==> config.mk <==
export PLATFORM = asap7
export DESIGN_NAME = align_shamt_pipe
export DESIGN_NICKNAME = d
export VERILOG_FILES = /design/src/rtl/align_shamt_pipe.sv
export SDC_FILE = /design/constraint.sdc
export NUM_CORES = 1
export LEC_CHECK = 0
export ABC_AREA = 0
export BUFFER_PORTS_ARGS = -buffer_cell BUFx2_ASAP7_75t_R
export CAP_MARGIN = 20
export CORE_UTILIZATION = 57
export CORNER = TC
export CTS_CLUSTER_DIAMETER = 20
export DETAILED_ROUTE_END_ITERATION = 12
export GPL_TIMING_DRIVEN = 0
export PLACE_DENSITY = 0.82
export SKIP_CTS_REPAIR_TIMING = 1
export SYNTH_ARGS = -nofsm -noshare
export SYNTH_HDL_FRONTEND = slang
export SYNTH_SLANG_ARGS = --single-unit
==> constraint.sdc <==
# times in ps, capacitances in fF
create_clock -name clk -period 720 [get_ports clk]
set_input_delay 72 -clock clk [delete_from_list [all_inputs] [get_ports clk]]
set_output_delay 72 -clock clk [all_outputs]
set_load 2 [all_outputs]
==> src/rtl/align_shamt_pipe.sv <==
// align_shamt_pipe: two-stage FMA pre-alignment. Unpacks A/B/C, forms the
// product exponent and effective-subtract flag, then derives the clamped
// addend shift and C significand in the form the addend aligner consumes.
module align_shamt_pipe #(
  parameter int unsigned SIG_WIDTH   = 23,
  parameter int unsigned EXP_WIDTH   = 8,
  parameter int unsigned EXP_BIAS    = 127,
  parameter int unsigned SHAMT_WIDTH = 7
) (
  input  logic                         clk,
  input  logic                         rst,
  input  logic                         in_valid,
  output logic                         in_ready,
  input  logic [EXP_WIDTH+SIG_WIDTH:0] a,
  input  logic [EXP_WIDTH+SIG_WIDTH:0] b,
  input  logic [EXP_WIDTH+SIG_WIDTH:0] c,
  output logic                         out_valid,
  input  logic                         out_ready,
  output logic [SIG_WIDTH:0]           out_sig_a,
  output logic [SIG_WIDTH:0]           out_sig_b,
  output logic [SIG_WIDTH:0]           out_sig_c,
  output logic [SHAMT_WIDTH-1:0]       out_shamt,
  output logic [EXP_WIDTH+1:0]         out_exp_ab,
  output logic                         out_sign_ab,
  output logic                         out_eff_sub,
  output logic                         out_clamp_lo,
  output logic                         out_clamp_hi
);

  localparam int unsigned FW        = EXP_WIDTH + SIG_WIDTH + 1;
  localparam int unsigned MW        = SIG_WIDTH + 1;
  localparam int unsigned XW        = EXP_WIDTH + 2;
  localparam int unsigned RW        = EXP_WIDTH + 3;
  localparam int unsigned MAX_SHAMT = 3 * SIG_WIDTH + 2;
  localparam int unsigned SHAMT_OFS = SIG_WIDTH + 4;

  // Effective exponent: a zero field (zero/denormal) behaves as exponent 1.
  function automatic logic [EXP_WIDTH-1:0] exp_of(input logic [FW-1:0] x);
    logic [EXP_WIDTH-1:0] f;
    f = x[FW-2:SIG_WIDTH];
    return (f == '0) ? EXP_WIDTH'(1) : f;
  endfunction

  // Significand with the hidden bit restored (0 for zero/denormal).
  function automatic logic [MW-1:0] sig_of(input logic [FW-1:0] x);
    return {(x[FW-2:SIG_WIDTH] != '0), x[SIG_WIDTH-1:0]};
  endfunction

  logic                 v1, v2;
  logic                 adv1, adv2;
  logic [MW-1:0]        s1_sig_a, s1_sig_b, s1_sig_c;
  logic                 s1_sign_ab, s1_eff_sub;
  logic [EXP_WIDTH-1:0] s1_ec;
  logic [XW-1:0]        s1_exp_ab;
  logic [XW-1:0]        exp_ab_c;
  logic [RW-1:0]        raw_c;
  logic [SHAMT_WIDTH-1:0] shamt_c;
  logic                 clamp_lo_c, clamp_hi_c;

  // Handshake: a stage advances when it is empty or the one after it advances.
  always_comb begin
    adv2     = !v2 || out_ready;
    adv1     = !v1 || adv2;
    in_ready = adv1;
  end

  // Product exponent eA+eB-bias; XW bits hold the full signed range.
  always_comb begin
    exp_ab_c = XW'(exp_of(a)) + XW'(exp_of(b)) - XW'(EXP_BIAS);
  end

  // Raw addend shift and its clamp into the aligner's supported range.
  always_comb begin
    raw_c      = RW'(s1_ec) - {s1_exp_ab[XW-1], s1_exp_ab} + RW'(SHAMT_OFS);
    shamt_c    = raw_c[SHAMT_WIDTH-1:0];
    clamp_lo_c = 1'b0;
    clamp_hi_c = 1'b0;
    if (raw_c[RW-1]) begin
      shamt_c    = '0;
      clamp_lo_c = 1'b1;
    end else if (raw_c > RW'(MAX_SHAMT)) begin
      shamt_c    = SHAMT_WIDTH'(MAX_SHAMT);
      clamp_hi_c = 1'b1;
    end
  end

  // Stage valid bits.
  always_ff @(posedge clk or posedge rst) begin
    if (rst) begin
      v1 <= 1'b0;
      v2 <= 1'b0;
    end else begin
      if (adv1) v1 <= in_valid;
      if (adv2) v2 <= v1;
    end
  end

  // Stage 1: unpacked operands and product exponent.
  always_ff @(posedge clk or posedge rst) begin
    if (rst) begin
      s1_sig_a   <= '0;
      s1_sig_b   <= '0;
      s1_sig_c   <= '0;
      s1_sign_ab <= 1'b0;
      s1_eff_sub <= 1'b0;
      s1_ec      <= '0;
      s1_exp_ab  <= '0;
    end else if (in_valid && adv1) begin
      s1_sig_a   <= sig_of(a);
      s1_sig_b   <= sig_of(b);
      s1_sig_c   <= sig_of(c);
      s1_sign_ab <= a[FW-1] ^ b[FW-1];
      s1_eff_sub <= a[FW-1] ^ b[FW-1] ^ c[FW-1];
      s1_ec      <= exp_of(c);
      s1_exp_ab  <= exp_ab_c;
    end
  end

  // Stage 2: registered outputs; held while the consumer stalls.
  always_ff @(posedge clk or posedge rst) begin
    if (rst) begin
      out_valid    <= 1'b0;
      out_sig_a    <= '0;
      out_sig_b    <= '0;
      out_sig_c    <= '0;
      out_shamt    <= '0;
      out_exp_ab   <= '0;
      out_sign_ab  <= 1'b0;
      out_eff_sub  <= 1'b0;
      out_clamp_lo <= 1'b0;
      out_clamp_hi <= 1'b0;
    end else begin
      if (adv2) out_valid <= v1;
      if (adv2 && v1) begin
        out_sig_a    <= s1_sig_a;
        out_sig_b    <= s1_sig_b;
        out_sig_c    <= s1_sig_c;
        out_shamt    <= shamt_c;
        out_exp_ab   <= s1_exp_ab;
        out_sign_ab  <= s1_sign_ab;
        out_eff_sub  <= s1_eff_sub;
        out_clamp_lo <= clamp_lo_c;
        out_clamp_hi <= clamp_hi_c;
      end
    end
  end

  // out_valid mirrors the stage-2 valid bit.
  logic unused_v2_alias;
  assign unused_v2_alias = v2 ^ out_valid;

endmodule

Word-level counts from Yosys, hierarchy flattened --
Cells that the tools add are included. W data, S select, Z words.
Storage, ports and cells: output and inout port bits 95, flip-flop bits (word level) 187
Cells by class: add/sub/neg operators 4, bitwise logic cells 2, magnitude comparators 1, multiplexer cells 8, reductions and logical operators 12
Operator list (count):
- $logic_not A8 Y1 | 3
- $mux W8 | 3
- $reduce_bool A8 Y1 | 3
- $mux W7 | 2
- $add A11 B5 Y11 const B | 1
- $gt A11 B7 Y1 const B | 1
- $sub A9 B10 Y11 | 1
- $sub A9 B7 Y10 const B | 1
- $add A8 B8 Y9 | 1
- $mux W1 | 3
- $logic_and A1 B1 Y1 | 2
- $logic_not A1 Y1 | 2
- $logic_or A1 B1 Y1 | 2
- $xor A1 B1 Y1 | 2

Depth between registers and ports, before layout --
Gate-level depths: netlist of the first run.
word-level depth 5, mapped depth 13, depth with buffers taken out 13

Least setup slack after synthesis of the first run --
No wires, ideal clock.
path kind input to register, start point input a[28], end point register s1_exp_ab[9], path slack 283.0 ps, arrival 408.9 ps, setup time 28.0 ps, required time 692.0 ps, cell stages on the path 13, path buffers 0, cell sequence OR4x1 -> NOR2x1 -> OR4x1 -> MAJx2 -> OA21x2 -> AO32x1 -> OR2x2 -> NAND2x1 -> FAx1 -> FAx1 -> INVx1 -> OR4x1 -> OAI21x1
On the way: longest elaborated chain between the ends 4
RTL lines:
- start, declared | RTL line 14 | input logic [EXP_WIDTH+SIG_WIDTH:0] a,
- $logic_not A8 Y1 | RTL line 41 | return (f == '0) ? EXP_WIDTH'(1) : f;
- $mux W8 (*) | RTL line 41
- $add A8 B8 Y9 (*) | RTL line 69 | exp_ab_c = XW'(exp_of(a)) + XW'(exp_of(b)) - XW'(EXP_BIAS);
- $sub A9 B7 Y10 (*) | RTL line 69
- end signal, assigned | RTL line 115 | s1_exp_ab <= exp_ab_c;
- end, declared | RTL line 54 | logic [XW-1:0] s1_exp_ab;
Mark *: on every way between the ends. The rest lies on a longest branch, timed or not. A chain may end at the register's enable or synchronous reset.

Worst setup path after layout of the first run --
start point register s1_exp_ab[0], end point register out_shamt[3]
On the way: longest elaborated chain between the ends 5
RTL lines:
- $sub A9 B10 Y11 (*) | RTL line 74 | raw_c = RW'(s1_ec) - {s1_exp_ab[XW-1], s1_exp_ab} + RW'(SHAMT_OFS);
- $add A11 B5 Y11 (*) | RTL line 74
- $gt A11 B7 Y1 | RTL line 81 | end else if (raw_c > RW'(MAX_SHAMT)) begin
- $mux W7 | RTL line 81
- $mux W7 (*) | RTL line 78 | if (raw_c[RW-1]) begin
- end signal, assigned | RTL line 138 | out_shamt <= shamt_c;
- end, declared | RTL line 22 | output logic [SHAMT_WIDTH-1:0] out_shamt,
Marked as above.

==> impl_metrics.env, run 1 <==
export IMPL_setup_viol=0
export IMPL_drive_above_1_share_pct=40.3
export IMPL_drc=0
export IMPL_max_freq_ghz=2.33
export IMPL_yosysWarnings=1
export IMPL_critPathCaptureType="flip-flop"
export IMPL_finalWirelength_mm=2.65
export IMPL_p_leak_nw=110
export IMPL_synthArstFlopShare_pct=100
export IMPL_place_port_buffers=193
export IMPL_dp_cells=1346
export IMPL_crit_fanout=7
export IMPL_cp_depth=10
export IMPL_ios=195
export IMPL_cts_buffers=17
export IMPL_synth_area_leaders="DFFASRHQNx1, OA21x2, NAND2x1, INVx1, XNOR2x2"
export IMPL_ir_drop_v=0.00231
export IMPL_power_total_mw=0.983
export IMPL_reg2regPathDepth=10
export IMPL_globalRouteOverflowTotal=0
export IMPL_dr_pass1_iters=4
export IMPL_power_density_nw_per_um2=5970
export IMPL_synth_top_area_share_pct=53.8
export IMPL_design_core_area_um2=225
export IMPL_tightest_slew_ps=139
export IMPL_yosysMostFrequentCell="DFFASRHQNx1"
export IMPL_clk_pin_slew_ps=21
export IMPL_die_w_um=17.2
export IMPL_avgViaCountPerCell=6.56
export IMPL_yosysSeqAreaShare_pct=53.8
export IMPL_path_class="flip-flop to flip-flop"
export IMPL_synth_seq_cells=187
export IMPL_ys_flop_type="DFFASRHQNx1"
export IMPL_period_share_pct=59.6
export IMPL_cts_max_level=4
export IMPL_tns_ps=0
export IMPL_nNetsFinal=1360
export IMPL_maxCapViolCount=0
export IMPL_p_int_mw=0.643
export IMPL_crit_required_ps=798
export IMPL_crit_chain="AND2x2 -> FAx1 -> OR4x1 -> AND4x1 -> AOI221x1 -> OR3x1 -> OA211x2 -> OA211x2 -> BUFx6f -> AO32x1"
export IMPL_power_frac_seq_pct=39.3
export IMPL_hpwl_mm=2.06
export IMPL_synthCells=854
export IMPL_wire_per_inst_um=1.92
export IMPL_status="complete, no violations"
export IMPL_area_growth_pct=25.1
export IMPL_timing_slew_headroom_pct=56.6
export IMPL_hold_depth=2
export IMPL_p_switching_mw=0.339
export IMPL_fin_crit_ps=429
export IMPL_grt_max_degree=60
export IMPL_die_area_um2=296
export IMPL_slowest_delay_ps=86
export IMPL_track_usage_pct=10.9
export IMPL_cts_buffer_depth=2
export IMPL_synth_distinct_cells=36
export IMPL_cp_num_buf_inv=1
export IMPL_grt_pass1_vias=8617
export IMPL_std_cell_rows=55
export IMPL_diodes=0
export IMPL_clock_skew_ps=6.02
export IMPL_cts_root_buf="BUFx4"
export IMPL_clock_latency_ps=85
export IMPL_clkPwrFrac_pct=25.8
export IMPL_slew_viol_final=0
export IMPL_netSwitchingFraction_pct=34.5
export IMPL_rsz0062_at_grt="false"
export IMPL_die_h_um=17.2
export IMPL_start_util_pct=58.6
export IMPL_pwr_share_comb_pct=34.9
export IMPL_clock_sinks=187
export IMPL_ant_nets=0
export IMPL_worst_path_max_delay_cell="DFFASRHQNx1"
export IMPL_postSynthAreaPerCell_um2=0.154
export IMPL_crit_arrival_ps=507
export IMPL_syn_area_um2=132
export IMPL_start_kind="flip-flop"
export IMPL_cts_tree="done"
export IMPL_cp_common_cell="OA211x2"
export IMPL_hold_slack_ps=5.70
export IMPL_hold_viol=0
export IMPL_hold_path_class="input pin to flip-flop"
export IMPL_synthTopCellsByCount="DFFASRHQNx1, OA21x2, NAND2x1, INVx1, BUFx2"
export IMPL_vias=9049
export IMPL_final_cell_count_no_fill=1379
export IMPL_grt_first_pass_wirelength_mm=4.22
export IMPL_crit_family="simple AND/OR/NAND/NOR gates"
export IMPL_place_congestion=0.582
export IMPL_synth_largest_area_cell="DFFASRHQNx1"
export IMPL_drt_initial_drc_count=193
-- placed cells by master, fill, tap and decap left out, drive strengths merged --
cell type | Yosys | layout
AND2 | 16 | 16
AND3 | 7 | 7
AND4 | 3 | 3
AND5 | 6 | 6
AO21 | 23 | 23
AO22 | 1 | 1
AO221 | 1 | 1
AO32 | 6 | 6
AOI21 | 6 | 6
AOI211 | 2 | 2
AOI22 | 1 | 1
AOI221 | 3 | 3
BUF | 46 | 262
CKINVDC | 0 | 5
DFFASRHQN | 187 | 187
FA | 4 | 4
INV | 113 | 121
MAJ | 4 | 4
NAND2 | 158 | 158
NOR2 | 12 | 12
NOR3 | 1 | 1
OA21 | 172 | 172
OA211 | 7 | 7
OA22 | 2 | 2
OAI21 | 6 | 6
OAI22 | 1 | 1
OR2 | 2 | 2
OR3 | 15 | 15
OR4 | 11 | 11
OR5 | 1 | 1
TIEHI | 1 | 187
XNOR2 | 25 | 25
XOR2 | 11 | 11
-- state kept, by name (all words and copies together) (netlist names) --
register,count
s1_sig_c,24
s1_sig_b,24
s1_eff_sub,1
out_valid,1
out_sig_b,24
s1_sig_a,24
s1_ec,8
out_shamt,7
out_sig_a,24
out_eff_sub,1
out_clamp_hi,1
s1_sign_ab,1
out_sig_c,24
out_clamp_lo,1
out_exp_ab,10
out_sign_ab,1
v1,1
s1_exp_ab,10
-- layer usage --
metal	share of wire, %	wire length (µm)	global-route usage (%)
M2	35	922	24.6
M3	50	1320	22.1
M4	11	300	3.96
M5	4.4	116	3.34
M6	0	0	0
M7	0	0	0
-- final timing paths --
| path | startpoint | endpoint | slack [ps] |
|---|---|---|---|
| worst min register to register | out_clamp_hi | out_clamp_hi | 56 |
| max in group asynchronous | rst | out_sig_b[2] | 582 |
| worst min-delay path | b[9] | s1_sig_b[9] | 6 |
| min in group asynchronous | rst | out_sig_b[18] | 13 |
| worst max-delay path | s1_exp_ab[0] | out_shamt[3] | 291 |
| worst max register to register | s1_exp_ab[0] | out_shamt[3] | 291 |
-- stage by stage --
step	cell area [µm²]	setup slack [ps]	util [%]
4_1_cts	165	293	73.3
3_3_place_gp	157	-4.18	70.0
2_1_floorplan	140	137	-
5_1_grt	165	279	73.4
3_5_place_dp	158	239	70.5
6_report	165	291	73.4
-- power groups by stage --
stage | registers, mW | logic, mW | clock network [mW]
detailed placement | 0.394 | 0.342 | 0
global placement | 0.397 | 0.337 | 0
global route | 0.390 | 0.359 | 0.263
CTS | 0.387 | 0.344 | 0.255
finish | 0.387 | 0.343 | 0.254
floorplan | 0.393 | 0.264 | 0
-- final cells by class --
cell class / count / area [µm²]
flip-flops and latches: 187 / 70.9
fillers: 1159 / 59.8
multi-input cells: 507 / 52.3
repair buffers: 197 / 15.3
tie cells: 187 / 8.18
inverters: 113 / 4.99
clock buffers: 19 / 3.65
plain buffers: 46 / 3.53
well taps: 110 / 3.21
clock inverters: 13 / 2.70
-- worst reg2reg max path, stage delays in order, from the launching register on --
cell	delay, ps
DFFASRHQNx1	86
AND2x2	40
FAx1	37
OR4x1	29
AND4x1	36
AOI221x1	28
OR3x1	36
OA211x2	39
OA211x2	40
BUFx6f	21
AO32x1	30
-- cells by family after synthesis --
| logic type | synth area share (%) |
|---|---|
| fa+ha+maj | 1.02 |
| xor+xnor | 4.43 |
| other cells | 0.0332 |
| compound gates | 18.5 |
| buf+inv | 6.43 |
| flops | 53.8 |
| simple gates | 15.8 |
No activity file was read; power rests on OpenSTA's default activity.
==> run 2, diff against run 1 <==
--- a/config.mk
+++ b/config.mk
@@ -8,12 +8,12 @@
 export ABC_AREA = 0
 export BUFFER_PORTS_ARGS = -buffer_cell BUFx2_ASAP7_75t_R
 export CAP_MARGIN = 20
-export CORE_UTILIZATION = 57
+export CORE_UTILIZATION = 51
 export CORNER = TC
 export CTS_CLUSTER_DIAMETER = 20
 export DETAILED_ROUTE_END_ITERATION = 12
 export GPL_TIMING_DRIVEN = 0
-export PLACE_DENSITY = 0.82
+export PLACE_DENSITY = 0.77
 export SKIP_CTS_REPAIR_TIMING = 1
 export SYNTH_ARGS = -nofsm -noshare
 export SYNTH_HDL_FRONTEND = slang
==> constraint.sdc (replaced) <==
# times in ps, capacitances in fF
create_clock -name clk -period 390 [get_ports clk]
set_input_delay 39 -clock clk [delete_from_list [all_inputs] [get_ports clk]]
set_output_delay 39 -clock clk [all_outputs]
set_load 2 [all_outputs]
==> run 2 against run 1 <==
  * The run now ends with setup timing unresolved
  * Register-to-register slack lost 300 ps
  * Largest cell class unchanged
  * Fmax grew 8.0%
  * Critical endpoint unchanged
  * Largest power group unchanged
  * Hold slack lost 2.0 ps
==> impl_metrics.env, run 2 (synthesis results as in run 1) <==
export IMPL_track_usage_pct=10.1
export IMPL_design_core_area_um2=255
export IMPL_timing_slew_headroom_pct=56.0
export IMPL_cp_num_buf_inv=0
export IMPL_cts_tree="done"
export IMPL_r2r_setup_slack_ps=-8
export IMPL_status="finished, violations left"
export IMPL_setup_viol=7
export IMPL_power_density_nw_per_um2=10500
export IMPL_fin_ws_ps=-7.62
export IMPL_slew_viol_final=0
export IMPL_crit_chain="AND2x2 -> FAx1 -> OR4x1 -> AND4x1 -> AOI221x1 -> OR3x1 -> OA211x2 -> OA211x2 -> AO32x1"
export IMPL_avgViaCountPerCell=6.37
export IMPL_ir_drop_v=0.00431
export IMPL_p_leak_nw=122
export IMPL_power_total_mw=1.88
export IMPL_rsz0062_at_grt="true"
export IMPL_cp_common_cell="OA211x2"
export IMPL_cp_depth=9
export IMPL_drt_initial_drc_count=236
export IMPL_die_w_um=18.1
export IMPL_fin_crit_ps=398
export IMPL_finalWirelength_mm=2.92
export IMPL_hold_path_class="input pin to flip-flop"
export IMPL_crit_fanout=7
export IMPL_final_cell_area_um2=179
export IMPL_final_cell_count_no_fill=1564
export IMPL_nNetsFinal=1537
export IMPL_grt_first_pass_wirelength_mm=4.24
export IMPL_start_util_pct=51.5
export IMPL_start_kind="flip-flop"
export IMPL_cts_max_level=4
export IMPL_crit_family="compound AO/OA/AOI/OAI gates"
export IMPL_ios=195
export IMPL_drive_above_1_share_pct=47.6
export IMPL_diodes=0
export IMPL_place_port_buffers=193
export IMPL_maxCapViolCount=0
export IMPL_area_growth_pct=36.3
export IMPL_die_area_um2=326
export IMPL_most_common_layout_cells="BUFx2, DFFASRHQNx1, TIEHIx1, OA21x2, NAND2x1"
export IMPL_reg2reg_to="out_shamt[3]"
export IMPL_std_cell_rows=59
export IMPL_critPathCaptureType="flip-flop"
export IMPL_clock_skew_ps=6.76
export IMPL_cts_root_buf="BUFx4"
export IMPL_period_share_pct=102
export IMPL_layout_commonest_cell="BUFx2"
export IMPL_r2r_start="s1_exp_ab[0]"
export IMPL_hold_viol=0
export IMPL_setup_worst_path_start="s1_exp_ab[0]"
export IMPL_slowest_delay_ps=76
export IMPL_grt_max_degree=67
export IMPL_globalRouteOverflowTotal=0
export IMPL_wire_per_inst_um=1.87
export IMPL_tightest_slew_ps=141
export IMPL_failed_checks="setup timing"
export IMPL_crit_required_ps=469
export IMPL_crit_arrival_ps=476
export IMPL_cts_buffer_depth=2
export IMPL_fin_util_pct=70.2
export IMPL_dr_pass1_iters=4
export IMPL_hold_slack_ps=3.65
export IMPL_ant_nets=0
export IMPL_place_congestion=0.572
export IMPL_drc=0
export IMPL_cts_buffers=17
export IMPL_tns_ps=-40.8
export IMPL_reg2regPathDepth=9
export IMPL_placed_area_um2=158
export IMPL_clk_pin_slew_ps=24
export IMPL_vias=9959
export IMPL_clock_sinks=187
export IMPL_worst_path_max_delay_cell="DFFASRHQNx1"
export IMPL_grt_pass1_vias=8526
export IMPL_path_class="flip-flop to flip-flop"
export IMPL_hpwl_mm=2.04
export IMPL_max_freq_ghz=2.51
export IMPL_die_h_um=18.1
export IMPL_endpoint="out_shamt[3]"
export IMPL_dp_cells=1353
export IMPL_clock_latency_ps=88
export IMPL_place_worst_setup_slack_ps=-49.0
==> run 2: cell types whose count changed in the layout (fill, tap and decap cells not counted), sizes merged <==
cell / previous run / this run
CKINVDC: 5 / 13
INV: 121 / 114
BUF: 262 / 438
==> run 2: worst min-delay path, delay by kind of cell <==
| family | cells | cell delay (ps) |
|---|---|---|
| buf+inv | 3 | 49 |
| compound gates | 1 | 22 |
==> run 2: worst min-delay path by stage <==
stage                     cells after the start            to       from
after floorplan                               1     out_valid  out_ready
after global placement                        2     out_valid  out_ready
after detailed placement                      2     out_valid  out_ready
after CTS                                     2     out_valid  out_ready
after global routing                          4  s1_sig_b[10]      b[10]
final                                         4  s1_sig_b[10]      b[10]
==> run 2: per-layer routing <==
layer	GRT usage (%)	wire length, µm	up-vias
M1	-	-	3713
M2	23.7	1020	5417
M3	19.6	1460	710
M4	3.83	353	119
M5	3.05	86	0
M6	0	0	0
M7	0	0	-
==> run 2: report_power, final <==
part	leakage (nW)	switching (mW)	total (mW)	internal (mW)
clock network	8.26	0.267	0.494	0.227
registers	35.3	0.0629	0.713	0.650
logic	78.7	0.329	0.669	0.340
==> run 2: cell type report <==
class	count	area (µm²)
timing repair buffer	375	28.2
multi-input combinational	507	52.3
buffer	45	3.38
clock buffer	18	3.57
clock inverter	14	4.52
sequential	187	70.9
fill	1198	76.1
tap	118	3.44
inverter	113	5.02
tie	187	8.18
